==> config.mk <==
export PLATFORM = ihp-sg13g2
export DESIGN_NAME = code_entry
export DESIGN_NICKNAME = d
export VERILOG_FILES = /design/src/rtl/code_entry.sv
export SDC_FILE = /design/constraint.sdc
export NUM_CORES = 1
export LEC_CHECK = 0
export BUFFER_PORTS_ARGS = -buffer_cell sg13g2_buf_1
export CAP_MARGIN = 20
export CORE_MARGIN = 20
export CORE_UTILIZATION = 30
export CTS_BUF_LIST = sg13g2_buf_4
export DETAILED_ROUTE_END_ITERATION = 6
export PLACE_DENSITY = 0.52
export SLEW_MARGIN = 20
export SYNTH_ARGS = -nofsm -noshare
export SYNTH_HDL_FRONTEND = slang
export SYNTH_SLANG_ARGS = --single-unit
==> constraint.sdc <==
create_clock -name i_clk -period 3.1 [get_ports i_clk]
set_clock_uncertainty 0.15 [all_clocks]
set_input_delay 0.465 -clock i_clk [delete_from_list [all_inputs] [get_ports i_clk]]
set_output_delay 0.465 -clock i_clk [all_outputs]
set_load 0.05 [all_outputs]
==> src/rtl/code_entry.sv <==
// Keypad credential entry front end: collects four username digits followed by
// four password digits. It clears itself on the unlocker's reset_count, on a
// user clear, or after TIMEOUT_CYCLES idle cycles with a partial entry.
//
// state   | meaning
// EMPTY   | no digits entered (count 0)
// USER    | filling username slots (count 1..3)
// PASS    | filling password slots (count 4..7)
// FULL    | all eight digits held, waiting to be consumed (count 8)
module code_entry #(
  parameter int TIMEOUT_CYCLES = 1000
) (
  input  logic       i_clk,
  input  logic       i_reset,
  input  logic       i_digit_valid,
  input  logic [3:0] i_digit,
  input  logic       i_backspace,
  input  logic       i_clear,
  input  logic       i_reset_count,
  output logic [3:0] o_input_count,
  output logic [3:0] o_user_name_input0,
  output logic [3:0] o_user_name_input1,
  output logic [3:0] o_user_name_input2,
  output logic [3:0] o_user_name_input3,
  output logic [3:0] o_password_input0,
  output logic [3:0] o_password_input1,
  output logic [3:0] o_password_input2,
  output logic [3:0] o_password_input3,
  output logic       o_entry_done,
  output logic       o_digit_error,
  output logic       o_timed_out
);

  typedef enum logic [1:0] {S_EMPTY, S_USER, S_PASS, S_FULL} state_t;

  localparam logic [15:0] IDLE_LAST = 16'(TIMEOUT_CYCLES - 1);

  function automatic state_t state_of(input logic [3:0] cnt);
    if (cnt == 4'd0)      return S_EMPTY;
    else if (cnt < 4'd4)  return S_USER;
    else if (cnt < 4'd8)  return S_PASS;
    else                  return S_FULL;
  endfunction

  state_t      r_state;
  logic [3:0]  r_count;
  logic [3:0]  r_slot [8];
  logic [15:0] r_idle;
  logic        r_entry_done;
  logic        r_digit_error;
  logic        r_timed_out;

  logic        w_any_strobe;
  logic        w_partial;
  logic        w_flush;
  logic        w_timeout;
  logic        w_do_bs;
  logic        w_try_digit;
  logic        w_do_digit;
  logic        w_reject;
  logic [2:0]  w_bs_idx;
  logic [2:0]  w_wr_idx;
  logic [3:0]  w_count_next;

  assign w_any_strobe = i_digit_valid | i_backspace | i_clear | i_reset_count;
  assign w_partial    = (r_state == S_USER) || (r_state == S_PASS);
  assign w_flush      = i_reset_count | i_clear;
  // Any strobe reloads the idle counter, so the timeout only fires on a quiet cycle.
  assign w_timeout    = w_partial && !w_any_strobe && (r_idle == IDLE_LAST);
  assign w_do_bs      = !w_flush && i_backspace && (r_state != S_EMPTY);
  // A backspace in the same cycle swallows the keypress silently.
  assign w_try_digit  = !w_flush && !i_backspace && i_digit_valid;
  assign w_do_digit   = w_try_digit && (i_digit <= 4'd9) && (r_state != S_FULL);
  assign w_reject     = w_try_digit && !w_do_digit;
  // At count 8 the low bits are 0, so the wrap to 7 selects the last slot.
  assign w_bs_idx     = r_count[2:0] - 3'd1;
  assign w_wr_idx     = r_count[2:0];

  // Next digit count from the prioritised event set.
  always_comb begin
    w_count_next = r_count;
    if (w_flush || w_timeout) w_count_next = 4'd0;
    else if (w_do_bs)         w_count_next = r_count - 4'd1;
    else if (w_do_digit)      w_count_next = r_count + 4'd1;
  end

  // Entry FSM: count, state, slots, idle timer and pulse outputs.
  always_ff @(posedge i_clk) begin
    if (i_reset) begin
      r_state       <= S_EMPTY;
      r_count       <= 4'd0;
      r_idle        <= 16'd0;
      r_entry_done  <= 1'b0;
      r_digit_error <= 1'b0;
      r_timed_out   <= 1'b0;
      for (int k = 0; k < 8; k++) r_slot[k] <= 4'd0;
    end else begin
      r_count       <= w_count_next;
      r_state       <= state_of(w_count_next);
      r_entry_done  <= w_do_digit && (r_count == 4'd7);
      r_digit_error <= w_reject;
      r_timed_out   <= w_timeout;
      if (w_any_strobe || !w_partial || w_timeout) r_idle <= 16'd0;
      else                                         r_idle <= r_idle + 16'd1;
      if (w_flush || w_timeout) begin
        for (int k = 0; k < 8; k++) r_slot[k] <= 4'd0;
      end else if (w_do_bs) begin
        r_slot[w_bs_idx] <= 4'd0;
      end else if (w_do_digit) begin
        r_slot[w_wr_idx] <= i_digit;
      end
    end
  end

  assign o_input_count      = r_count;
  assign o_user_name_input0 = r_slot[0];
  assign o_user_name_input1 = r_slot[1];
  assign o_user_name_input2 = r_slot[2];
  assign o_user_name_input3 = r_slot[3];
  assign o_password_input0  = r_slot[4];
  assign o_password_input1  = r_slot[5];
  assign o_password_input2  = r_slot[6];
  assign o_password_input3  = r_slot[7];
  assign o_entry_done       = r_entry_done;
  assign o_digit_error      = r_digit_error;
  assign o_timed_out        = r_timed_out;

endmodule

==> results of run 1 <==
## registers in the layout (all words and copies together), names as in the netlist
register       count
o_input_count      4
r_idle            16
o_timed_out        1
r_slot            32
o_entry_done       1
r_state            2
o_digit_error      1
## Yosys cell counts (4+ instances only)
master / number
a21oi_1: 4
and2_1: 41
xor2_1: 12
nor3_1: 7
nand2b_1: 4
nand2_1: 8
a221oi_1: 4
nand4_1: 6
xnor2_1: 7
nor2b_1: 5
nand3_1: 11
buf_1: 13
o21ai_1: 6
mux2_1: 32
dfrbpq_1: 57
nor2_1: 29
## stage by stage
| step | hold slack [ps] | std cells | setup WS [ps] | power, µW |
|---|---|---|---|---|
| 2_1_floorplan | 133 | 333 | 1360 | 1020 |
| 3_5_place_dp | 155 | 376 | 955 | 1030 |
| 3_3_place_gp | 161 | 376 | 978 | 1030 |
| 5_1_grt | 192 | 400 | 1160 | 1470 |
| 6_report | 163 | 400 | 1270 | 1410 |
| 4_1_cts | 169 | 400 | 1260 | 1430 |
## critical path, cell delays in order
cell	delay, ps
buf_1	80
o21ai_1	180
and4_1	300
nand2_2	170
a221oi_1	410
mux2_1	240
## kinds of logic (layout without fill, tap and decap cells)
logic type	Yosys count	after routing
multiplexers	34	34
other	1	57
buffers and inverters	19	86
AND/OR/NAND/NOR	131	131
AO/OA/AOI/OAI	16	16
XOR/XNOR	19	19
flip-flops	57	57
## cell usage in the layout (no fill, tap or decap), types with 2 or more instances in the layout
| cell | n |
|---|---|
| buf_1 | 59 |
| dfrbpq_1 | 57 |
| tiehi | 57 |
| and2_1 | 41 |
| mux2_1 | 32 |
| nor2_1 | 29 |
| buf_4 | 17 |
| xor2_1 | 12 |
| nand3_1 | 11 |
| inv_1 | 10 |
| nand2_1 | 8 |
| xnor2_1 | 7 |
| nor3_1 | 7 |
| o21ai_1 | 6 |
| nand4_1 | 6 |
| nor2b_1 | 5 |
| a21oi_1 | 4 |
| a221oi_1 | 4 |
| nand2b_1 | 4 |
| or4_1 | 3 |
| nor4_1 | 3 |
| and4_1 | 3 |
| or2_1 | 3 |
| or3_1 | 2 |
| and3_1 | 2 |
| mux2_2 | 2 |
## per-layer routing
metal	vias up	track usage (%)	share of wire, %
Metal5	-	0	0.041
Metal4	2	0	0.59
Metal3	20	8.11	49
Metal2	981	10.7	50
Metal1	1171	-	-
## power breakdown
part	switching (µW)	internal [µW]	total, µW
logic	19.3	6.16	25.5
registers	0.143	993	993
clock network	187	206	393
total	206	1200	1410
## layout make-up
type	count	area, µm²
sequential	57	2790
fill	1091	10700
clock buffer	17	247
multi-input combinational	200	2270
clock inverter	7	38.1
timing repair buffer	59	428
tie	57	414
inverter	3	16.3
## worst max path at each step
stage / cells past startpoint / endpoint / startpoint / slack, ps
3_5_place_dp: 6 / r_slot[7][1] / i_digit[1] / 960
6_report: 6 / r_slot[7][1] / i_digit[1] / 1270
3_3_place_gp: 6 / r_slot[7][2] / i_digit[1] / 980
4_1_cts: 6 / r_slot[7][1] / i_digit[1] / 1260
5_1_grt: 6 / r_slot[7][1] / i_digit[2] / 1160
2_1_floorplan: 6 / r_slot[3][0] / i_digit[1] / 1360
==> out/metrics.cfg, run 1 <==
[cts]
htreeDepth = 4
clkTransAtPathRegs_ps = 40
cts_setup_buffers = 0
cts_tree = built
clkLatencyLatePin_ps = 280
ctsRootBufferMaster = buf_4
cts-resized-gates = 0
cts_sinks = 57
hold_buffers = 0
clockBufferDepth = 2
cts_buffers = 17

[detailed_routing]
antenna_left = 0
wl_per_cell_um = 24.3
wirelength_mm = 9.74
vias = 2174
metal4WireLength_um = 57
drtPass1Iterations = 4
dr_wl_metal3_mm = 4.78
vias_per_cell = 5.44
drt-metal2-wl_mm = 4.89
drt-initial-drc-count = 67
drcViolationCount = 0

[synth]
synth_compound_area_share_pct = 3.29
muxShareOfSynthArea_pct = 11.9
yosys-top-cells-area = dfrbpq_1, mux2_1, and2_1, nor2_1, xor2_1
synth_top_area_cell = dfrbpq_1
synthDistinctLibCells = 33
syn_inst = 277
yosys_warnings = 1
ys_ff_latch = 57
synth.avg_cell_area_um2 = 18.9
synth_top_area_share_pct = 53.3
synth_flop_cell = dfrbpq_1
synth_xor_area_share_pct = 5.27
synth_area_um2 = 5230
synth_comb_area_leader = simple AND/OR/NAND/NOR gates
yosysSeqAreaShare_pct = 53.3
yosys.area_share.simple_pct = 22.9

[grt]
grt_pass1_wl_mm = 14.9
grt_pass1_vias = 2310
antenna_found_initial = 0
global_route.usage.total_pct = 4.64
grt_max_degree = 17
gr-total-overflow = 0

[sta]
drv_fanout = 1
period_minus_slack_ps = 1830
slew-limit-headroom_pct = 83.2
slew_violations = 0
worstMarginPinSlew_ps = 420
hold_viol = 0
fmax_ghz = 0.547
setup_tns_ps = 0
rsz0062_at_grt = false
setup_violations = 0
fin_crit_sh_pct = 59.0

[setup_path]
path_max_fanout = 8
rrSetupSlack_ps = 1480
end_kind = flop
arrival_ps = 1840
rr_endpoint = r_slot[3][0]
worstSetupPathType = input port to flop
reg2reg_depth = 7
crit_required_ps = 3110
start_kind = input port
r2r_start = r_idle[6]

[floorplanning]
coreArea_um2 = 16900
start_util_pct = 31.0
tapCellCount = 0
dieArea_um2 = 29600
io_pins = 49
fp.dieH_um = 172
num_rows = 34
die_w_um = 172

[min_path]
hold_start = r_idle[0]
hold_end = r_idle[0]
worstHoldPathType = flop to flop
min_path_cells = 1

[power]
powerDensity_nw_per_um2 = 228
ir_worst_vdd_v = 0.00173
p_leak_uw = 0.688

[cells_and_area]
syn_to_final_growth_pct = 18.5
final_layout_size_suffix_gt1_share_pct = 5.50
diodes = 0
postLayoutCoreUtil_pct = 36.7
nets = 405
fin_area_um2 = 6200

[status]
status = finished with violations
violations = fanout limit

[run]
drv_cap = 0

[placed_design]
postPlaceCellArea_um2 = 5920
port_buffers = 48
dp.final_hpwl_mm = 7.54
gp_congestion = 0.485

Note: power is estimated with default switching activity, not from simulation.
==> inputs of run 2 (changes only) <==
--- a/config.mk
+++ b/config.mk
@@ -11,7 +11,7 @@
 export CORE_UTILIZATION = 30
 export CTS_BUF_LIST = sg13g2_buf_4
 export DETAILED_ROUTE_END_ITERATION = 6
-export PLACE_DENSITY = 0.52
+export PLACE_DENSITY = 0.54
 export SLEW_MARGIN = 20
 export SYNTH_ARGS = -nofsm -noshare
 export SYNTH_HDL_FRONTEND = slang
==> constraint.sdc (replaced) <==
create_clock -name i_clk -period 1.58 [get_ports i_clk]
set_clock_uncertainty 0.15 [all_clocks]
set_input_delay 0.237 -clock i_clk [delete_from_list [all_inputs] [get_ports i_clk]]
set_output_delay 0.237 -clock i_clk [all_outputs]
set_load 0.05 [all_outputs]
==> out/metrics.cfg, run 2 (synthesized netlist as in run 1, its figures left out) <==
[status]
status = finished with violations
violations = fanout limit

[cts]
cts_tree = built
htreeDepth = 4
cts_sinks = 57
cts_setup_buffers = 0
clockBufferDepth = 2
cts_buffers = 17
ctsRootBufferMaster = buf_4
clkLatencyLatePin_ps = 290
clkTransAtPathRegs_ps = 40

[floorplanning]
die_w_um = 172
start_util_pct = 31.0
io_pins = 49
tapCellCount = 0
coreArea_um2 = 16900
fp.dieH_um = 172
num_rows = 34
dieArea_um2 = 29600

[sta]
period_minus_slack_ps = 1430
drv_fanout = 1
fin_hold_ws_ps = 45.0
rsz0062_at_grt = false
worstMarginPinSlew_ps = 234
setup_tns_ps = 0
fin_crit_sh_pct = 90.3
setup_violations = 0
worst_slack_ps = 153
fmax_ghz = 0.701
hold_viol = 0
slew_violations = 0
slew-limit-headroom_pct = 90.7

[placed_design]
port_buffers = 48
gp_congestion = 0.484
pre_cts_ws_ps = -21.3
postPlaceCellArea_um2 = 6130
dp.final_hpwl_mm = 7.41

[cells_and_area]
final_cell_mix = buf_1, dfrbpq_1, tiehi
nets = 426
diodes = 0
final.fill_count = 1079
regMostFlops = r_slot
final_layout_size_suffix_gt1_share_pct = 8.31
largest_reg_flops = 32
fin_area_um2 = 6410
final_common_cell = buf_1
syn_to_final_growth_pct = 22.5

[run]
drv_cap = 0

[setup_path]
path_max_fanout = 8
cp_num_buf_inv = 3
worstSetupPathType = flop to primary output
crit_family = buffers and inverters
crit_slowest_cell = dfrbpq_1
arrival_ps = 1040
end_kind = primary output
start_kind = flop
path_cells = buf_1 > buf_1 > buf_2
crit_required_ps = 1190
slowest_delay_ps = 260
crit_path_frequent_cell = buf_1

[min_path]
worstHoldPathType = input port to flop

[detailed_routing]
wirelength_mm = 9.53
drt-metal2-wl_mm = 4.69
antenna_left = 0
drt-initial-drc-count = 148
vias_per_cell = 5.26
drcViolationCount = 0
metal4WireLength_um = 191
vias = 2215
dr_wl_metal3_mm = 4.65
drtPass1Iterations = 4
wl_per_cell_um = 22.6
top_layer = Metal4

[power]
pwr-share-seq_pct = 70.0
p_int_uw = 2370
pwr-share-comb_pct = 2.0
netSwitchingPower_uw = 416
p_leak_uw = 0.678
pwr-share-clk_pct = 28.0
ir_worst_vdd_v = 0.00689
finalPower_uw = 2780
powerDensity_nw_per_um2 = 434
swShare_pct = 14.9

[grt]
grt_pass1_vias = 2412
grt_max_degree = 17
global_route.usage.total_pct = 4.69
gr-total-overflow = 0
grt_pass1_wl_mm = 15.1
antenna_found_initial = 0

[run 2: area by class of cell]
| cell class | instances | area (µm²) | area share, % |
|---|---|---|---|
| Sequential cell | 57 | 2790 | 43.5 |
| Multi-Input combinational cell | 200 | 2270 | 35.4 |
| Timing Repair Buffer | 80 | 639 | 9.96 |
| Clock buffer | 17 | 247 | 3.85 |
| Inverter | 3 | 16.3 | 0.255 |
| Tie cell | 57 | 414 | 6.45 |
| Clock inverter | 7 | 38.1 | 0.594 |
[run 2: power by group through the flow]
stage,Sequential (µW),Clock (µW),Combinational (µW)
after floorplan,1970,0,32.6
final,1950,780,56.0
after detailed placement,1970,0,54.2
after CTS,1950,798,54.5
after global placement,1970,0,54.3
after global routing,1950,867,64.1
[run 2: per-layer routing]
layer	GRT usage [%]	up-vias
Metal1	-	1215
Metal2	10.9	971
Metal3	8.14	29
Metal4	0	0
Metal5	0	-
[run 2: per-stage QoR]
step | std cells | utilization, %
4_1_cts | 421 | 37.9
2_1_floorplan | 333 | -
3_5_place_dp | 397 | 36.2
5_1_grt | 421 | 37.9
3_3_place_gp | 397 | 36.2
6_report | 421 | 37.9
[run 2: timing repair]
item | 4_1_cts | 5_1_grt
gates resized for setup | 0 | 1
endpoints found under the setup margin | 0 | 1
hold buffers | 0 | 0
[run 2: worst paths after layout]
| path | to | start | slack, ps | depth (start not counted) |
|---|---|---|---|---|
| setup / recovery | o_input_count[1] | o_input_count[1] | 150 | 3 |
| hold / removal | o_digit_error | i_digit_valid | 40 | 3 |
| setup reg to reg | r_slot[3][0] | r_idle[6] | 190 | 7 |
| hold reg to reg | r_idle[0] | r_idle[0] | 170 | 1 |
[run 2: tightest hold or removal path, cell delays in order]
cell and delay (ps):
buf_1 80, nand2b_1 60, nor3_1 60
==> inputs of run 3 (changes only) <==
--- a/config.mk
+++ b/config.mk
@@ -5,6 +5,8 @@
 export SDC_FILE = /design/constraint.sdc
 export NUM_CORES = 1
 export LEC_CHECK = 0
+export ABC_AREA = 1
+export ABC_CLOCK_PERIOD_IN_PS = 1580
 export BUFFER_PORTS_ARGS = -buffer_cell sg13g2_buf_1
 export CAP_MARGIN = 20
 export CORE_MARGIN = 20
==> out/metrics.cfg, run 3 <==
[detailed_routing]
vias = 2368
drcViolationCount = 0
wl_per_cell_um = 19.2
drt-initial-drc-count = 58
vias_per_cell = 4.89
drtPass1Iterations = 4
antenna_left = 0
wirelength_mm = 9.28

[cells_and_area]
nets = 489
final_common_cell = nand2_1
final_layout_size_suffix_gt1_share_pct = 12.2
final.fill_count = 1073
largest_reg_flops = 32
ff_latch_area_um2 = 2790
fin_area_um2 = 6340
diodes = 0
syn_to_final_growth_pct = 25.6
multiInputGateArea_um2 = 1950
regMostFlops = r_slot
final_cell_mix = nand2_1, buf_1, dfrbpq_1, tiehi, inv_1

[cts]
hold_buffers = 0
cts_tree = built
ctsRootBufferMaster = buf_4
cts_setup_buffers = 0
clockBufferDepth = 2
cts_sinks = 57
clkLatencyLatePin_ps = 270
clkTransAtPathRegs_ps = 40
cts-resized-gates = 0
cts_buffers = 17
htreeDepth = 4

[grt]
grt_pass1_wl_mm = 14.6
gr-total-overflow = 0
global_route.usage.total_pct = 4.62
antenna_found_initial = 0
grt_pass1_vias = 2347
grt_max_degree = 17

[synth]
synth_flop_cell = dfrbpq_1
synth_top_area_cell = dfrbpq_1
syn_inst = 332
synth_compound_area_share_pct = 2.55
synthDistinctLibCells = 25
synth_area_um2 = 5050
yosys-top-cells-area = dfrbpq_1, nand2_1, nand3_1, nor2_1, inv_1
synth_top_area_share_pct = 55.3
synth_xor_area_share_pct = 1.15
yosys.area_share.simple_pct = 34.9
ys_ff_latch = 57
synth_commonest_cells = nand2_1, dfrbpq_1, nand3_1, inv_1, nor2_1
yosys_warnings = 1
yosysSeqAreaShare_pct = 55.3
muxShareOfSynthArea_pct = 0
yosysMostFrequentCell = nand2_1
synth_comb_area_leader = simple AND/OR/NAND/NOR gates
synth.avg_cell_area_um2 = 15.2

[setup_path]
reg2reg_depth = 10
crit_required_ps = 1590
cp_num_buf_inv = 2
crit_family = simple AND/OR/NAND/NOR gates
cp-startpoint = r_state[1]
r2r_start = r_state[1]
cp_num_cells = 10
path_cells = nand2_1 > inv_1 > a21oi_1 > nand2_2 > xnor2_1 > nor2b_2 > nand2_2 > inv_2 > nand2_1 > nand2_1
crit_path_frequent_cell = nand2_1
arrival_ps = 1480
worstSetupPathType = flop to flop
start_kind = flop
path_max_fanout = 6
end_kind = flop
slowest_delay_ps = 210
crit_slowest_cell = nor2b_2

[sta]
rsz0062_at_grt = false
slew-limit-headroom_pct = 90.7
hold_viol = 0
setup_violations = 0
period_minus_slack_ps = 1480
fmax_ghz = 0.677
fin_crit_sh_pct = 93.5
drv_fanout = 1
worstMarginPinSlew_ps = 232
slew_violations = 0
fin_hold_ws_ps = 70.9

[status]
violations = fanout limit
status = finished with violations

[power]
p_leak_uw = 0.622
powerDensity_nw_per_um2 = 437
ir_worst_vdd_v = 0.00539

[min_path]
min_path_cells = 4
hold_start = i_digit_valid
worstHoldPathType = input port to flop

[placed_design]
dp.final_hpwl_mm = 7.31
port_buffers = 48
gp_congestion = 0.506
postPlaceCellArea_um2 = 6060

[floorplanning]
start_util_pct = 31.4
num_rows = 33
die_w_um = 170
tapCellCount = 0
dieArea_um2 = 28800
io_pins = 49
coreArea_um2 = 16100
fp.dieH_um = 170

[run]
drv_cap = 0

## run 3: per-layer routing
metal   track usage, %  vias to the layer above  wire length (µm)
Metal5               0                        -                 0
Metal4          0.0480                        0               118
Metal3            7.56                       24              4200
Metal2            11.3                     1004              4960
Metal1               -                     1340                 -
## run 3: tightest hold or removal path: cells and delay by family
family | cells | cell delay [ps]
AND/OR/NAND/NOR | 2 | 90
buffers and inverters | 2 | 120
## run 3: logic make-up after synthesis
family / Yosys count
buffers and inverters: 48
other: 1
DFF: 57
xor gates and xnor gates: 4
AOI/OAI and AO/OA: 14
and+or+nand+nor: 208
## run 3: power breakdown
group,total [µW],switching (µW),internal [µW]
clock network,762,359,403
registers,1950,0.255,1950
logic,60.9,41.8,19.0
## run 3: final cells by class
type	instances	area share, %
flip-flops and latches	57	44.0
clock inverters	7	0.601
clock buffers	17	3.89
repair buffers	78	10.4
tie cells	57	6.52
multi-input cells	226	30.8
inverters	42	3.83
## run 3: worst paths after layout
kind             endpoint  slack [ps]
max reg2reg  r_slot[7][2]         100
min reg2reg     r_idle[0]         130
max          r_slot[7][2]         100
min           o_timed_out          70
## run 3: per-stage QoR
stage	instances	TNS [ps]	util, %	setup slack, ps	power, µW
after floorplan	388	0	-	177	2010
after global placement	460	-4.30	37.6	-4.30	2030
after detailed placement	460	-46.9	37.6	-17.8	2030
after CTS	484	0	39.4	124	2800
after global routing	484	0	39.4	6.00	2870
final	484	0	39.4	102	2770
